[config.mk]
export PLATFORM = ihp-sg13g2
export DESIGN_NAME = ptr_stream_fifo
export DESIGN_NICKNAME = d
export VERILOG_FILES = /design/src/rtl/ptr_stream_fifo_pkg.sv /design/src/rtl/ptr_fifo_mem.sv /design/src/rtl/ptr_stream_fifo.sv
export SDC_FILE = /design/constraint.sdc
export NUM_CORES = 1
export LEC_CHECK = 0
export BUFFER_PORTS_ARGS = -buffer_cell sg13g2_buf_2
export CAP_MARGIN = 10
export CORE_ASPECT_RATIO = 1.75
export CORE_MARGIN = 20
export CORE_UTILIZATION = 40
export DETAILED_ROUTE_END_ITERATION = 10
export GPL_ROUTABILITY_DRIVEN = 0
export HOLD_SLACK_MARGIN = 0.1
export MAX_ROUTING_LAYER = Metal4
export PLACE_DENSITY = 0.63
export SLEW_MARGIN = 20
export SYNTH_ARGS = -nofsm -noshare
export SYNTH_HDL_FRONTEND = slang
export SYNTH_SLANG_ARGS = --single-unit
[constraint.sdc]
create_clock -name i_clk -period 1.8 [get_ports i_clk]
set_clock_uncertainty 0.15 [all_clocks]
set_input_delay 0.27 -clock i_clk [delete_from_list [all_inputs] [get_ports i_clk]]
set_output_delay 0.27 -clock i_clk [all_outputs]
set_load 0.03 [all_outputs]
[src/rtl/ptr_stream_fifo_pkg.sv]
// Shared pointer definitions for the pointer-sequence generator and its downstream FIFO.
// Pointer 0 is the null node and is never a legal stream element.
package ptr_stream_fifo_pkg;

  localparam int unsigned n     = 16;
  localparam int unsigned Width = $clog2(n);

  typedef logic [Width-1:0] Pointer;

  function automatic logic is_null(input Pointer p);
    return (p == '0);
  endfunction

endpackage

[src/rtl/ptr_fifo_mem.sv]
// Depth x Width register array: one synchronous write port, one asynchronous read port.
// Contents are deliberately not reset.
module ptr_fifo_mem
  import ptr_stream_fifo_pkg::*;
#(
  parameter int unsigned Depth = 8,
  localparam int unsigned AddrW = $clog2(Depth)
) (
  input  logic             i_clk,
  input  logic             i_we,
  input  logic [AddrW-1:0] i_wa,
  input  Pointer           i_wd,
  input  logic [AddrW-1:0] i_ra,
  output Pointer           o_rd
);

  Pointer r_mem [Depth];

  always_ff @(posedge i_clk) begin
    if (i_we) begin
      r_mem[i_wa] <= i_wd;
    end
  end

  assign o_rd = r_mem[i_ra];

endmodule

[src/rtl/ptr_stream_fifo.sv]
// Elastic buffer turning the generator's valid-only pointer stream into a valid/ready stream,
// with occupancy, saturating overflow-drop count and a sticky null-pointer error flag.
module ptr_stream_fifo
  import ptr_stream_fifo_pkg::*;
#(
  parameter int unsigned Depth = 8,
  localparam int unsigned AddrW  = $clog2(Depth),
  localparam int unsigned CountW = $clog2(Depth + 1)
) (
  input  logic              i_clk,
  input  logic              i_rst,
  input  Pointer            i_in_ptr,
  input  logic              i_in_vld,
  output Pointer            o_out_ptr,
  output logic              o_out_vld,
  input  logic              i_out_rdy,
  output logic [CountW-1:0] o_count,
  output logic              o_full,
  output logic [7:0]        o_drop_cnt,
  output logic              o_err
);

  logic [AddrW-1:0]  r_wp;
  logic [AddrW-1:0]  r_rp;
  logic [CountW-1:0] r_count;
  logic [7:0]        r_drop_cnt;
  logic              r_err;

  logic              w_in_good;
  logic              w_full;
  logic              w_empty;
  logic              w_push;
  logic              w_pop;
  logic              w_overflow;
  logic [CountW-1:0] w_count_next;

  assign w_empty   = (r_count == '0);
  assign w_full    = (r_count == CountW'(Depth));
  assign w_in_good = i_in_vld && !is_null(i_in_ptr);

  assign w_pop      = !w_empty && i_out_rdy;
  // A pop in the same cycle frees the slot, so a full FIFO still accepts the push.
  assign w_push     = w_in_good && (!w_full || w_pop);
  assign w_overflow = w_in_good && w_full && !w_pop;

  always_comb begin
    w_count_next = r_count;
    if (w_push && !w_pop) begin
      w_count_next = r_count + CountW'(1);
    end else if (w_pop && !w_push) begin
      w_count_next = r_count - CountW'(1);
    end
  end

  always_ff @(posedge i_clk) begin
    if (i_rst) begin
      r_wp       <= '0;
      r_rp       <= '0;
      r_count    <= '0;
      r_drop_cnt <= '0;
      r_err      <= 1'b0;
    end else begin
      if (w_push) begin
        r_wp <= r_wp + AddrW'(1);
      end
      if (w_pop) begin
        r_rp <= r_rp + AddrW'(1);
      end
      r_count <= w_count_next;
      if (w_overflow && (r_drop_cnt != 8'hFF)) begin
        r_drop_cnt <= r_drop_cnt + 8'd1;
      end
      if (i_in_vld && is_null(i_in_ptr)) begin
        r_err <= 1'b1;
      end
    end
  end

  ptr_fifo_mem #(
    .Depth (Depth)
  ) u_mem (
    .i_clk (i_clk),
    .i_we  (w_push),
    .i_wa  (r_wp),
    .i_wd  (i_in_ptr),
    .i_ra  (r_rp),
    .o_rd  (o_out_ptr)
  );

  assign o_out_vld  = !w_empty;
  assign o_count    = r_count;
  assign o_full     = w_full;
  assign o_drop_cnt = r_drop_cnt;
  assign o_err      = r_err;

  always_ff @(posedge i_clk) begin
    if (!i_rst) begin
      assert (r_count <= CountW'(Depth))
        else $error("occupancy above Depth");
    end
  end

endmodule

==> implementation parameters, run 1 <==
Parameter                              Value

Worst setup path
  CP startpoint kind    flip-flop
  Beginning of the worst register-to-register path    o_count[0]$_SDFFE_PP0P_
  Arrival time reported for the critical path endpoint    1.10 ns
  Worst Setup End Kind    primary output
  Reg-to-reg slack, setup    0.32 ns
  Cell at the slowest stage of the critical path    sg13g2_mux4_1
  Critical path fanouts, max    8
  Critical-path cell list    buf_2 -> mux4_1 -> mux2_1 -> buf_2
  Highest cell delay on the worst timing path    0.31 ns
  Start-to-end type of the worst setup path    flip-flop to primary output
  CP Data Required Time    1.38 ns
  Critical register-to-register path endpoint    o_drop_cnt[6]$_SDFFE_PP0P_
  Cell repeated most along the worst path    sg13g2_buf_2
  Worst Reg-to-Reg Cells    6

Min path
  Hold Path End    r_wp[2]$_SDFFE_PP0P_
  Worst hold path cell count    2
  Worst Min Path Start    i_rst
  Worst hold path class    input port to flip-flop

GRT
  Number of global-route vias before repair    1,813
  Antenna violations before repair    0
  Wire length of the first global-routing pass    12.1 mm
  Aggregate global-route resource usage    6.88%
  Maximum number of pins on one net before global-route repair    9
  Remaining Overflow, GRT    0

Synthesis
  Post-synthesis cell area    4890 sq um
  Cell types occupying the most area after synthesis    sg13g2_dfrbpq_1 (54%), sg13g2_mux2_1 (13%), sg13g2_mux4_1 (6.2%)
  Most frequent cell after synthesis    sg13g2_dfrbpq_1
  Sequential area share after synthesis    54.1%
  Number of synthesized register bits    54
  Predominant post-synthesis flop cell    sg13g2_dfrbpq_1
  Synth area leader    sg13g2_dfrbpq_1
  Synthesized instance count    215
  Yosys warning count    1
  Most frequent cells after synthesis    sg13g2_dfrbpq_1 (54), sg13g2_mux2_1 (34), sg13g2_nor2_1 (20), sg13g2_a21oi_1 (11), sg13g2_nand2_1 (10)
  Count of distinct cell types in the synthesized netlist    29
  Average footprint of a synthesized cell    22.8 sq um
  Portion of synthesized cell area occupied by the leading cell type    54.1%

Floorplan
  DIE HEIGHT    186 um
  Row cnt    37
  Count of boundary I/O pins    27
  Die boundary width    124 um
  Overall die area    23,000 sq um
  Initial core utilization    42.1%
  Core outline area    11,600 sq um
  Number of well-tap cells placed    0

Pwr
  Maximum VDD drop    2690 uV
  Leakage dissipation    400 nW
  Final Power    2.88 mW
  Pwr per Cell Area    516 nW/um^2

Timing
  Slew of the pin with the lowest slew margin    0.313 ns
  Final-layout worst hold slack    0.118 ns
  Number of max-fanout violations in the final report    0
  Count of pins over their slew limit    0
  Setup_tns    0 ns
  Post-route clock period utilization    84.4%
  Slew HR    87.5%
  Unrepaired setup endpoints after global routing    no
  Hold violation count in the final report    0
  Achievable Freq    658 MHz
  Period minus WS final    1.52 ns
  Final-report setup violation count    0

Layout
  Total Nets Final    314
  Share of post-route cells with drive strength above 1    15.4%
  Layout overhead on the synthesized area    14.2%
  Final non-filler cell total    306
  Diodes inserted    0

Job
  Number of violations of the max-capacitance limit    0

Route
  Routed Antenna Nets    0
  Drt via density    5.75
  Sum of routed wire length over all layers    7.68 mm
  DR vias    1,761
  DRC violation total after the first TritonRoute iteration    85
  Routed wirelength normalized by instance count    25.1 um
  First drt pass iteration count    4
  Count of unresolved DRC violations after routing    0

CTS
  Maximum number of buffers from clock root to sink    2
  Clock Pin Slew Worst Setup and Hold Paths    0.03 ns
  Post-cts repair resize count    0
  CTS H-tree depth    3
  Clock tree from TritonCTS    built
  Number of sinks handled by clock tree synthesis    54
  Count of hold buffers inserted by post-cts repair    0
  Post-CTS setup buffer count    0
  Root Buffer    sg13g2_buf_8
  Number of buffers inserted during clock tree synthesis    9
  Insertion delay of the later-clocked pin in the worst-skew pair    0.17 ns

Placed design
  Count of placed standard cells including taps    295
  Post-DP HPWL    6.02 mm
  Count of buffers inserted at the top-level ports    26

Status
  Run status    finished clean
cell usage in the layout (no fill, tap or decap), types with 4 or more instances in the layout:
cell	n
sg13g2_nand3_1	5
sg13g2_nand2_1	10
sg13g2_mux4_1	8
sg13g2_a21oi_1	11
sg13g2_nor4_1	7
sg13g2_tiehi	54
sg13g2_nor3_1	5
sg13g2_inv_1	11
sg13g2_nor2_1	20
sg13g2_nand4_1	4
sg13g2_dfrbpq_1	54
sg13g2_xor2_1	4
sg13g2_mux2_1	34
sg13g2_mux2_2	4
sg13g2_xnor2_1	7
sg13g2_buf_1	12
sg13g2_buf_2	27
sg13g2_buf_8	9
sg13g2_nor3_2	4
worst max path at each step:
| stage | start | to | slack [ns] | cells after the start |
|---|---|---|---|---|
| 6_report | flip-flop | o_out_ptr[0] | 0.28 | 4 |
| 5_1_grt | flip-flop | o_out_ptr[0] | 0.20 | 4 |
| 2_1_floorplan | o_count[0]$_SDFFE_PP0P_ | u_mem.r_mem[0][0]$_DFFE_PP_ | 0.35 | 6 |
| 4_1_cts | flip-flop | o_out_ptr[0] | 0.26 | 4 |
| 3_3_place_gp | i_in_ptr[2] | u_mem.r_mem[6][1]$_DFFE_PP_ | 0.24 | 6 |
| 3_5_place_dp | i_in_ptr[2] | u_mem.r_mem[6][1]$_DFFE_PP_ | 0.18 | 6 |
flip-flops by register name, summed over array words and instances, names as in the netlist, named ones only:
name         cells
r_wp             3
o_drop_cnt       8
u_mem.r_mem     32
o_count          4
o_err            1
r_rp             3
worst max-delay path, delay by kind of cell (launching register included):
kind                   cells  cell delay [ns]
buffers and inverters      2             0.32
flip-flops                 1             0.17
multiplexers               2             0.44
final cells by class:
class	count	area (sq um)
clock buffers	9	212
clock inverters	2	10.9
fillers	677	6030
inverters	9	49.0
multi-input cells	139	1950
flip-flops and latches	54	2650
tie cells	54	392
repair buffers	39	332
power by group:
group | switching (mW) | internal, mW
registers | 0.0642 | 1.82
clock network | 0.280 | 0.371
logic | 0.162 | 0.185
total | 0.506 | 2.38
cells by family (layout without fill, tap and decap cells):
family / after synthesis / in the layout / synth area share, %
flip-flops: 54 / 54 / 54.1
AO/OA/AOI/OAI: 14 / 14 / 2.67
XOR/XNOR: 11 / 11 / 3.26
AND/OR/NAND/NOR: 68 / 68 / 13.4
other: 1 / 54 / 0.148
buffers and inverters: 21 / 59 / 6.01
multiplexers: 46 / 46 / 20.5
per-stage QoR:
step	setup slack (ns)	util (%)	cell area [sq um]
global placement	0.239	46.2	5370
global route	0.204	48.1	5590
CTS	0.259	48.1	5590
floorplan	0.353	-	5280
detailed placement	0.182	46.2	5370
finish	0.281	48.1	5590
per-layer routing:
metal	GRT usage, %	vias to the layer above	wire length, um
Metal1	-	942	-
Metal2	14.7	800	4720
Metal3	6.21	19	2840
Metal4	0	0	115
Metal5	-	-	0
Note: power is estimated with default switching activity, not from simulation.
==> run 2, diff against run 1 <==
==> constraint.sdc (replaced) <==
create_clock -name i_clk -period 1.5 [get_ports i_clk]
set_clock_uncertainty 0.15 [all_clocks]
set_input_delay 0.225 -clock i_clk [delete_from_list [all_inputs] [get_ports i_clk]]
set_output_delay 0.225 -clock i_clk [all_outputs]
set_load 0.03 [all_outputs]
==> implementation parameters, run 2 (synthesis gave the netlist of run 1 again) <==
Parameter                              Value

CTS
  Clock tree from TritonCTS    built
  Insertion delay of the later-clocked pin in the worst-skew pair    0.17 ns
  CTS H-tree depth    3
  Maximum number of buffers from clock root to sink    2
  Number of buffers inserted during clock tree synthesis    9
  Clock Pin Slew Worst Setup and Hold Paths    0.03 ns
  Root Buffer    sg13g2_buf_8
  Number of sinks handled by clock tree synthesis    54

Worst setup path
  Beginning of the worst register-to-register path    o_count[1]$_SDFFE_PP0P_
  Worst Setup End Kind    primary output
  Start-to-end type of the worst setup path    flip-flop to primary output
  Arrival time reported for the critical path endpoint    1.01 ns
  Critical path fanouts, max    8
  CP startpoint kind    flip-flop
  CP Data Required Time    1.12 ns

Layout
  Diodes inserted    0
  Final instance area    5750 sq um
  Share of post-route cells with drive strength above 1    18.1%
  Most frequent cells in the layout    sg13g2_dfrbpq_1 (54), sg13g2_tiehi (54), sg13g2_mux2_1 (34)
  Max FFs per register    32
  Number of fill cells in the layout    662
  Total Nets Final    323
  Layout overhead on the synthesized area    17.5%
  Largest register by flop count    u_mem.r_mem

Route
  Metal3 WL post-DR    2.87 mm
  Count of unresolved DRC violations after routing    0
  Sum of routed wire length over all layers    8.04 mm
  DRC violation total after the first TritonRoute iteration    83
  DR vias    1,782
  Metal4 wire len    162 um
  Routed wirelength normalized by instance count    25.5 um
  Routed Metal2 length    5.01 mm
  First drt pass iteration count    4
  Drt via density    5.66
  Routed Antenna Nets    0

Pwr
  Leakage dissipation    394 nW
  Final Power    3.48 mW
  Maximum VDD drop    5400 uV
  Pwr per Cell Area    605 nW/um^2

Timing
  Final-report setup violation count    0
  Count of pins over their slew limit    0
  Post-layout worst setup margin    0.111 ns
  Hold violation count in the final report    0
  Post-route clock period utilization    92.6%
  Final-layout worst hold slack    0.135 ns
  Period minus WS final    1.39 ns
  Number of max-fanout violations in the final report    0
  Unrepaired setup endpoints after global routing    no
  Slew HR    87.3%
  Achievable Freq    720 MHz
  Slew of the pin with the lowest slew margin    0.319 ns
  Setup_tns    0 ns

GRT
  Most used routing layer in global routing    Metal2
  Number of global-route vias before repair    1,856
  Metal4 Track Usage GR    0%
  Wire length of the first global-routing pass    12.6 mm
  Remaining Overflow, GRT    0
  Maximum number of pins on one net before global-route repair    9
  GR Layer Usage Metal3    6.59%
  Aggregate global-route resource usage    7.28%
  Global-route Metal2 utilization    15.5%
  Antenna violations before repair    0

Min path
  Worst Min Path Start    i_in_ptr[0]
  Worst hold path class    input port to flip-flop

Placed design
  Post-DP HPWL    6.50 mm
  Count of buffers inserted at the top-level ports    26
  Setup slack at placement    0.0145 ns
  Area post-placement    5390 sq um

Floorplan
  Core outline area    11,600 sq um
  Die boundary width    124 um
  Overall die area    23,000 sq um
  Number of well-tap cells placed    0
  Initial core utilization    42.1%
  Row cnt    37
  Count of boundary I/O pins    27
  DIE HEIGHT    186 um

Status
  Run status    finished clean

Job
  Number of violations of the max-capacitance limit    0
[run 2: changes by cell type in the layout (fill, tap and decap cells not counted), moves of 2 or more]
| cell | change |
|---|---|
| sg13g2_buf_8 | +2 |
| sg13g2_nor4_2 | +3 |
| sg13g2_buf_1 | +3 |
| sg13g2_nor4_1 | -3 |
| sg13g2_buf_4 | +2 |
[run 2: cell type report]
class                   instances  area (sq um)  share of cell area [%]
clock buffers                   9           212                    3.69
flip-flops and latches         54          2650                    46.0
inverters                       9          50.8                   0.884
tie cells                      54           392                    6.82
clock inverters                 2          10.9                   0.189
repair buffers                 48           455                    7.92
multi-input cells             139          1980                    34.5
[run 2: report_power, final]
part	total (mW)	internal [mW]	switching, mW
logic	0.422	0.232	0.191
clock network	0.787	0.446	0.341
registers	2.27	2.18	0.0866
[run 2: repair_timing]
item                                    4_1_cts  5_1_grt
setup buffers                                 0        5
hold endpoints to repair                      2        0
hold buffers                                  1        0
endpoints found under the setup margin        0       24
gates resized for setup                       0        6
[run 2: layer usage]
metal | share of wire, % | up-vias
Metal5 | 0 | -
Metal4 | 2.0 | 0
Metal3 | 36 | 32
Metal2 | 62 | 786
Metal1 | - | 964
[run 2: metrics by stage]
| step | util, % | instances |
|---|---|---|
| 2_1_floorplan | - | 268 |
| 3_3_place_gp | 46.4 | 298 |
| 3_5_place_dp | 46.4 | 298 |
| 4_1_cts | 48.5 | 310 |
| 5_1_grt | 49.5 | 315 |
| 6_report | 49.5 | 315 |
[run 2: worst paths after layout]
kind,endpoint,slack [ns],cells after the start
min reg2reg,u_mem.r_mem[7][2]$_DFFE_PP_,0.17,1
max reg2reg,u_mem.r_mem[4][1]$_DFFE_PP_,0.11,7
max,o_out_ptr[0],0.11,4
min,u_mem.r_mem[7][0]$_DFFE_PP_,0.14,2
[run 2: critical path, stage by stage, from the launching register on]
cell and delay [ns]:
sg13g2_dfrbpq_1 0.17, sg13g2_buf_4 0.16, sg13g2_mux4_1 0.26, sg13g2_mux2_1 0.13
sg13g2_buf_2 0.12
==> run 3, diff against run 2 <==
--- a/config.mk
+++ b/config.mk
@@ -14,7 +14,7 @@
 export GPL_ROUTABILITY_DRIVEN = 0
 export HOLD_SLACK_MARGIN = 0.1
 export MAX_ROUTING_LAYER = Metal4
-export PLACE_DENSITY = 0.63
+export PLACE_DENSITY = 0.62
 export SLEW_MARGIN = 20
 export SYNTH_ARGS = -nofsm -noshare
 export SYNTH_HDL_FRONTEND = slang
==> implementation parameters, run 3 (synthesis gave the netlist of run 1 again) <==
Parameter                              Value

Status
  Run status    finished clean

Route
  Routed wirelength normalized by instance count    24.5 um
  Routed Antenna Nets    0
  DR vias    1,759
  Drt via density    5.57
  Count of unresolved DRC violations after routing    0
  Sum of routed wire length over all layers    7.75 mm
  First drt pass iteration count    4
  DRC violation total after the first TritonRoute iteration    40

Pwr
  Relative contribution of sequential cells to total power    65.4%
  Combinational group share of total power    12.2%
  Sw Pwr    603 uW
  Final Power    3.46 mW
  Maximum VDD drop    3910 uV
  Part of the power in the clock network    22.4%
  Internal power consumption    2.86 mW
  Pwr per Cell Area    609 nW/um^2
  Leakage dissipation    396 nW
  Switching power as a share of total power    17.4%

Floorplan
  Die boundary width    124 um
  Overall die area    23,000 sq um
  Core outline area    11,600 sq um
  Row cnt    37
  Initial core utilization    42.1%
  Number of well-tap cells placed    0
  DIE HEIGHT    186 um
  Count of boundary I/O pins    27

GRT
  Wire length of the first global-routing pass    12.1 mm
  Maximum number of pins on one net before global-route repair    9
  Number of global-route vias before repair    1,797
  Aggregate global-route resource usage    6.88%
  Remaining Overflow, GRT    0
  Antenna violations before repair    0

Layout
  Max FFs per register    32
  Diodes inserted    0
  Share of the core filled with cells in the final layout    49.0%
  Most frequent cells in the layout    sg13g2_dfrbpq_1 (54), sg13g2_tiehi (54), sg13g2_mux2_1 (34)
  Layout overhead on the synthesized area    16.2%
  Share of post-route cells with drive strength above 1    15.2%
  Final instance area    5690 sq um
  Largest register by flop count    u_mem.r_mem
  Total Nets Final    324

Placed design
  Count of buffers inserted at the top-level ports    26
  Area post-placement    5430 sq um
  Post-DP HPWL    6.14 mm

Worst setup path
  Capture point of the critical path    u_mem.r_mem[1][3]$_DFFE_PP_
  Critical register-to-register path endpoint    u_mem.r_mem[1][3]$_DFFE_PP_
  Critical Path Start    o_count[2]$_SDFFE_PP0P_
  Reg-to-reg slack, setup    0.06 ns
  Worst Setup End Kind    flip-flop
  Arrival time reported for the critical path endpoint    1.35 ns
  Critical path fanouts, max    5
  Worst Reg-to-Reg Cells    6
  Start-to-end type of the worst setup path    flip-flop to flip-flop
  CP startpoint kind    flip-flop
  Beginning of the worst register-to-register path    o_count[2]$_SDFFE_PP0P_
  CP Data Required Time    1.40 ns

Timing
  Hold violation count in the final report    0
  Final-layout worst hold slack    0.131 ns
  Post-route clock period utilization    96.1%
  Setup_tns    0 ns
  Unrepaired setup endpoints after global routing    no
  Final-report setup violation count    0
  Count of pins over their slew limit    0
  Number of max-fanout violations in the final report    0
  Slew HR    86.8%
  Slew of the pin with the lowest slew margin    0.330 ns
  Period minus WS final    1.44 ns
  Achievable Freq    694 MHz

CTS
  Root Buffer    sg13g2_buf_8
  Number of sinks handled by clock tree synthesis    54
  CTS H-tree depth    3
  Maximum number of buffers from clock root to sink    2
  Post-CTS setup buffer count    0
  Insertion delay of the later-clocked pin in the worst-skew pair    0.17 ns
  Clock tree from TritonCTS    built
  Clock Pin Slew Worst Setup and Hold Paths    0.03 ns
  Number of buffers inserted during clock tree synthesis    9
  Post-cts repair resize count    0

Min path
  Worst hold path class    input port to flip-flop
  Worst hold path cell count    2

Job
  Number of violations of the max-capacitance limit    0
run 3: cell count changes in the layout (fill, tap and decap cells not counted), moves of 2 or more:
cell	before	now
sg13g2_buf_8	11	9
sg13g2_nor4_2	4	1
sg13g2_buf_1	15	19
sg13g2_nor4_1	4	7
run 3: timing repair:
item,CTS,global route
hold buffers,2,0
setup endpoints to repair,0,0
endpoints found under the hold margin,3,0
run 3: stage by stage:
step | setup slack [ns] | std cells
2_1_floorplan | 0.0532 | 268
3_3_place_gp | 0.0310 | 303
3_5_place_dp | 0.0223 | 303
4_1_cts | 0.0785 | 316
5_1_grt | 0.0102 | 316
6_report | 0.0582 | 316
run 3: area by class of cell:
cell class | count | area, sq um
Multi-Input combinational cell | 139 | 1950
Clock inverter | 2 | 10.9
Timing Repair Buffer | 49 | 430
Inverter | 9 | 49.0
Sequential cell | 54 | 2650
Clock buffer | 9 | 212
Fill cell | 668 | 5930
Tie cell | 54 | 392
run 3: worst min path at each step:
stage,from,end
CTS,i_in_ptr[3],u_mem.r_mem[0][3]$_DFFE_PP_
floorplan,r_wp[0]$_SDFFE_PP0P_,r_wp[0]$_SDFFE_PP0P_
finish,i_in_ptr[3],u_mem.r_mem[0][3]$_DFFE_PP_
detailed placement,o_err$_SDFFE_PP0P_,o_err$_SDFFE_PP0P_
global route,i_in_ptr[3],u_mem.r_mem[0][3]$_DFFE_PP_
global placement,o_err$_SDFFE_PP0P_,o_err$_SDFFE_PP0P_
run 3: per-layer routing:
layer	wire length [um]	global-route usage, %	up-vias
Metal1	-	-	962
Metal2	4690	14.2	770
Metal3	2950	6.58	27
Metal4	106	0	0
Metal5	0	-	-
run 3: power by group through the flow:
stage / clock network, mW / logic (mW) / registers, mW
floorplan: 0 / 0.338 / 2.26
global placement: 0 / 0.420 / 2.28
detailed placement: 0 / 0.424 / 2.29
CTS: 0.801 / 0.429 / 2.27
global route: 0.849 / 0.465 / 2.28
finish: 0.776 / 0.423 / 2.26
run 3: worst max-delay path, stage by stage, from the launching register on:
cell and delay (ns):
sg13g2_dfrbpq_1 0.22, sg13g2_nor2_2 0.08, sg13g2_nand4_1 0.23, sg13g2_and3_1 0.19, sg13g2_nand3_1 0.06, sg13g2_buf_1 0.18
sg13g2_mux2_2 0.22
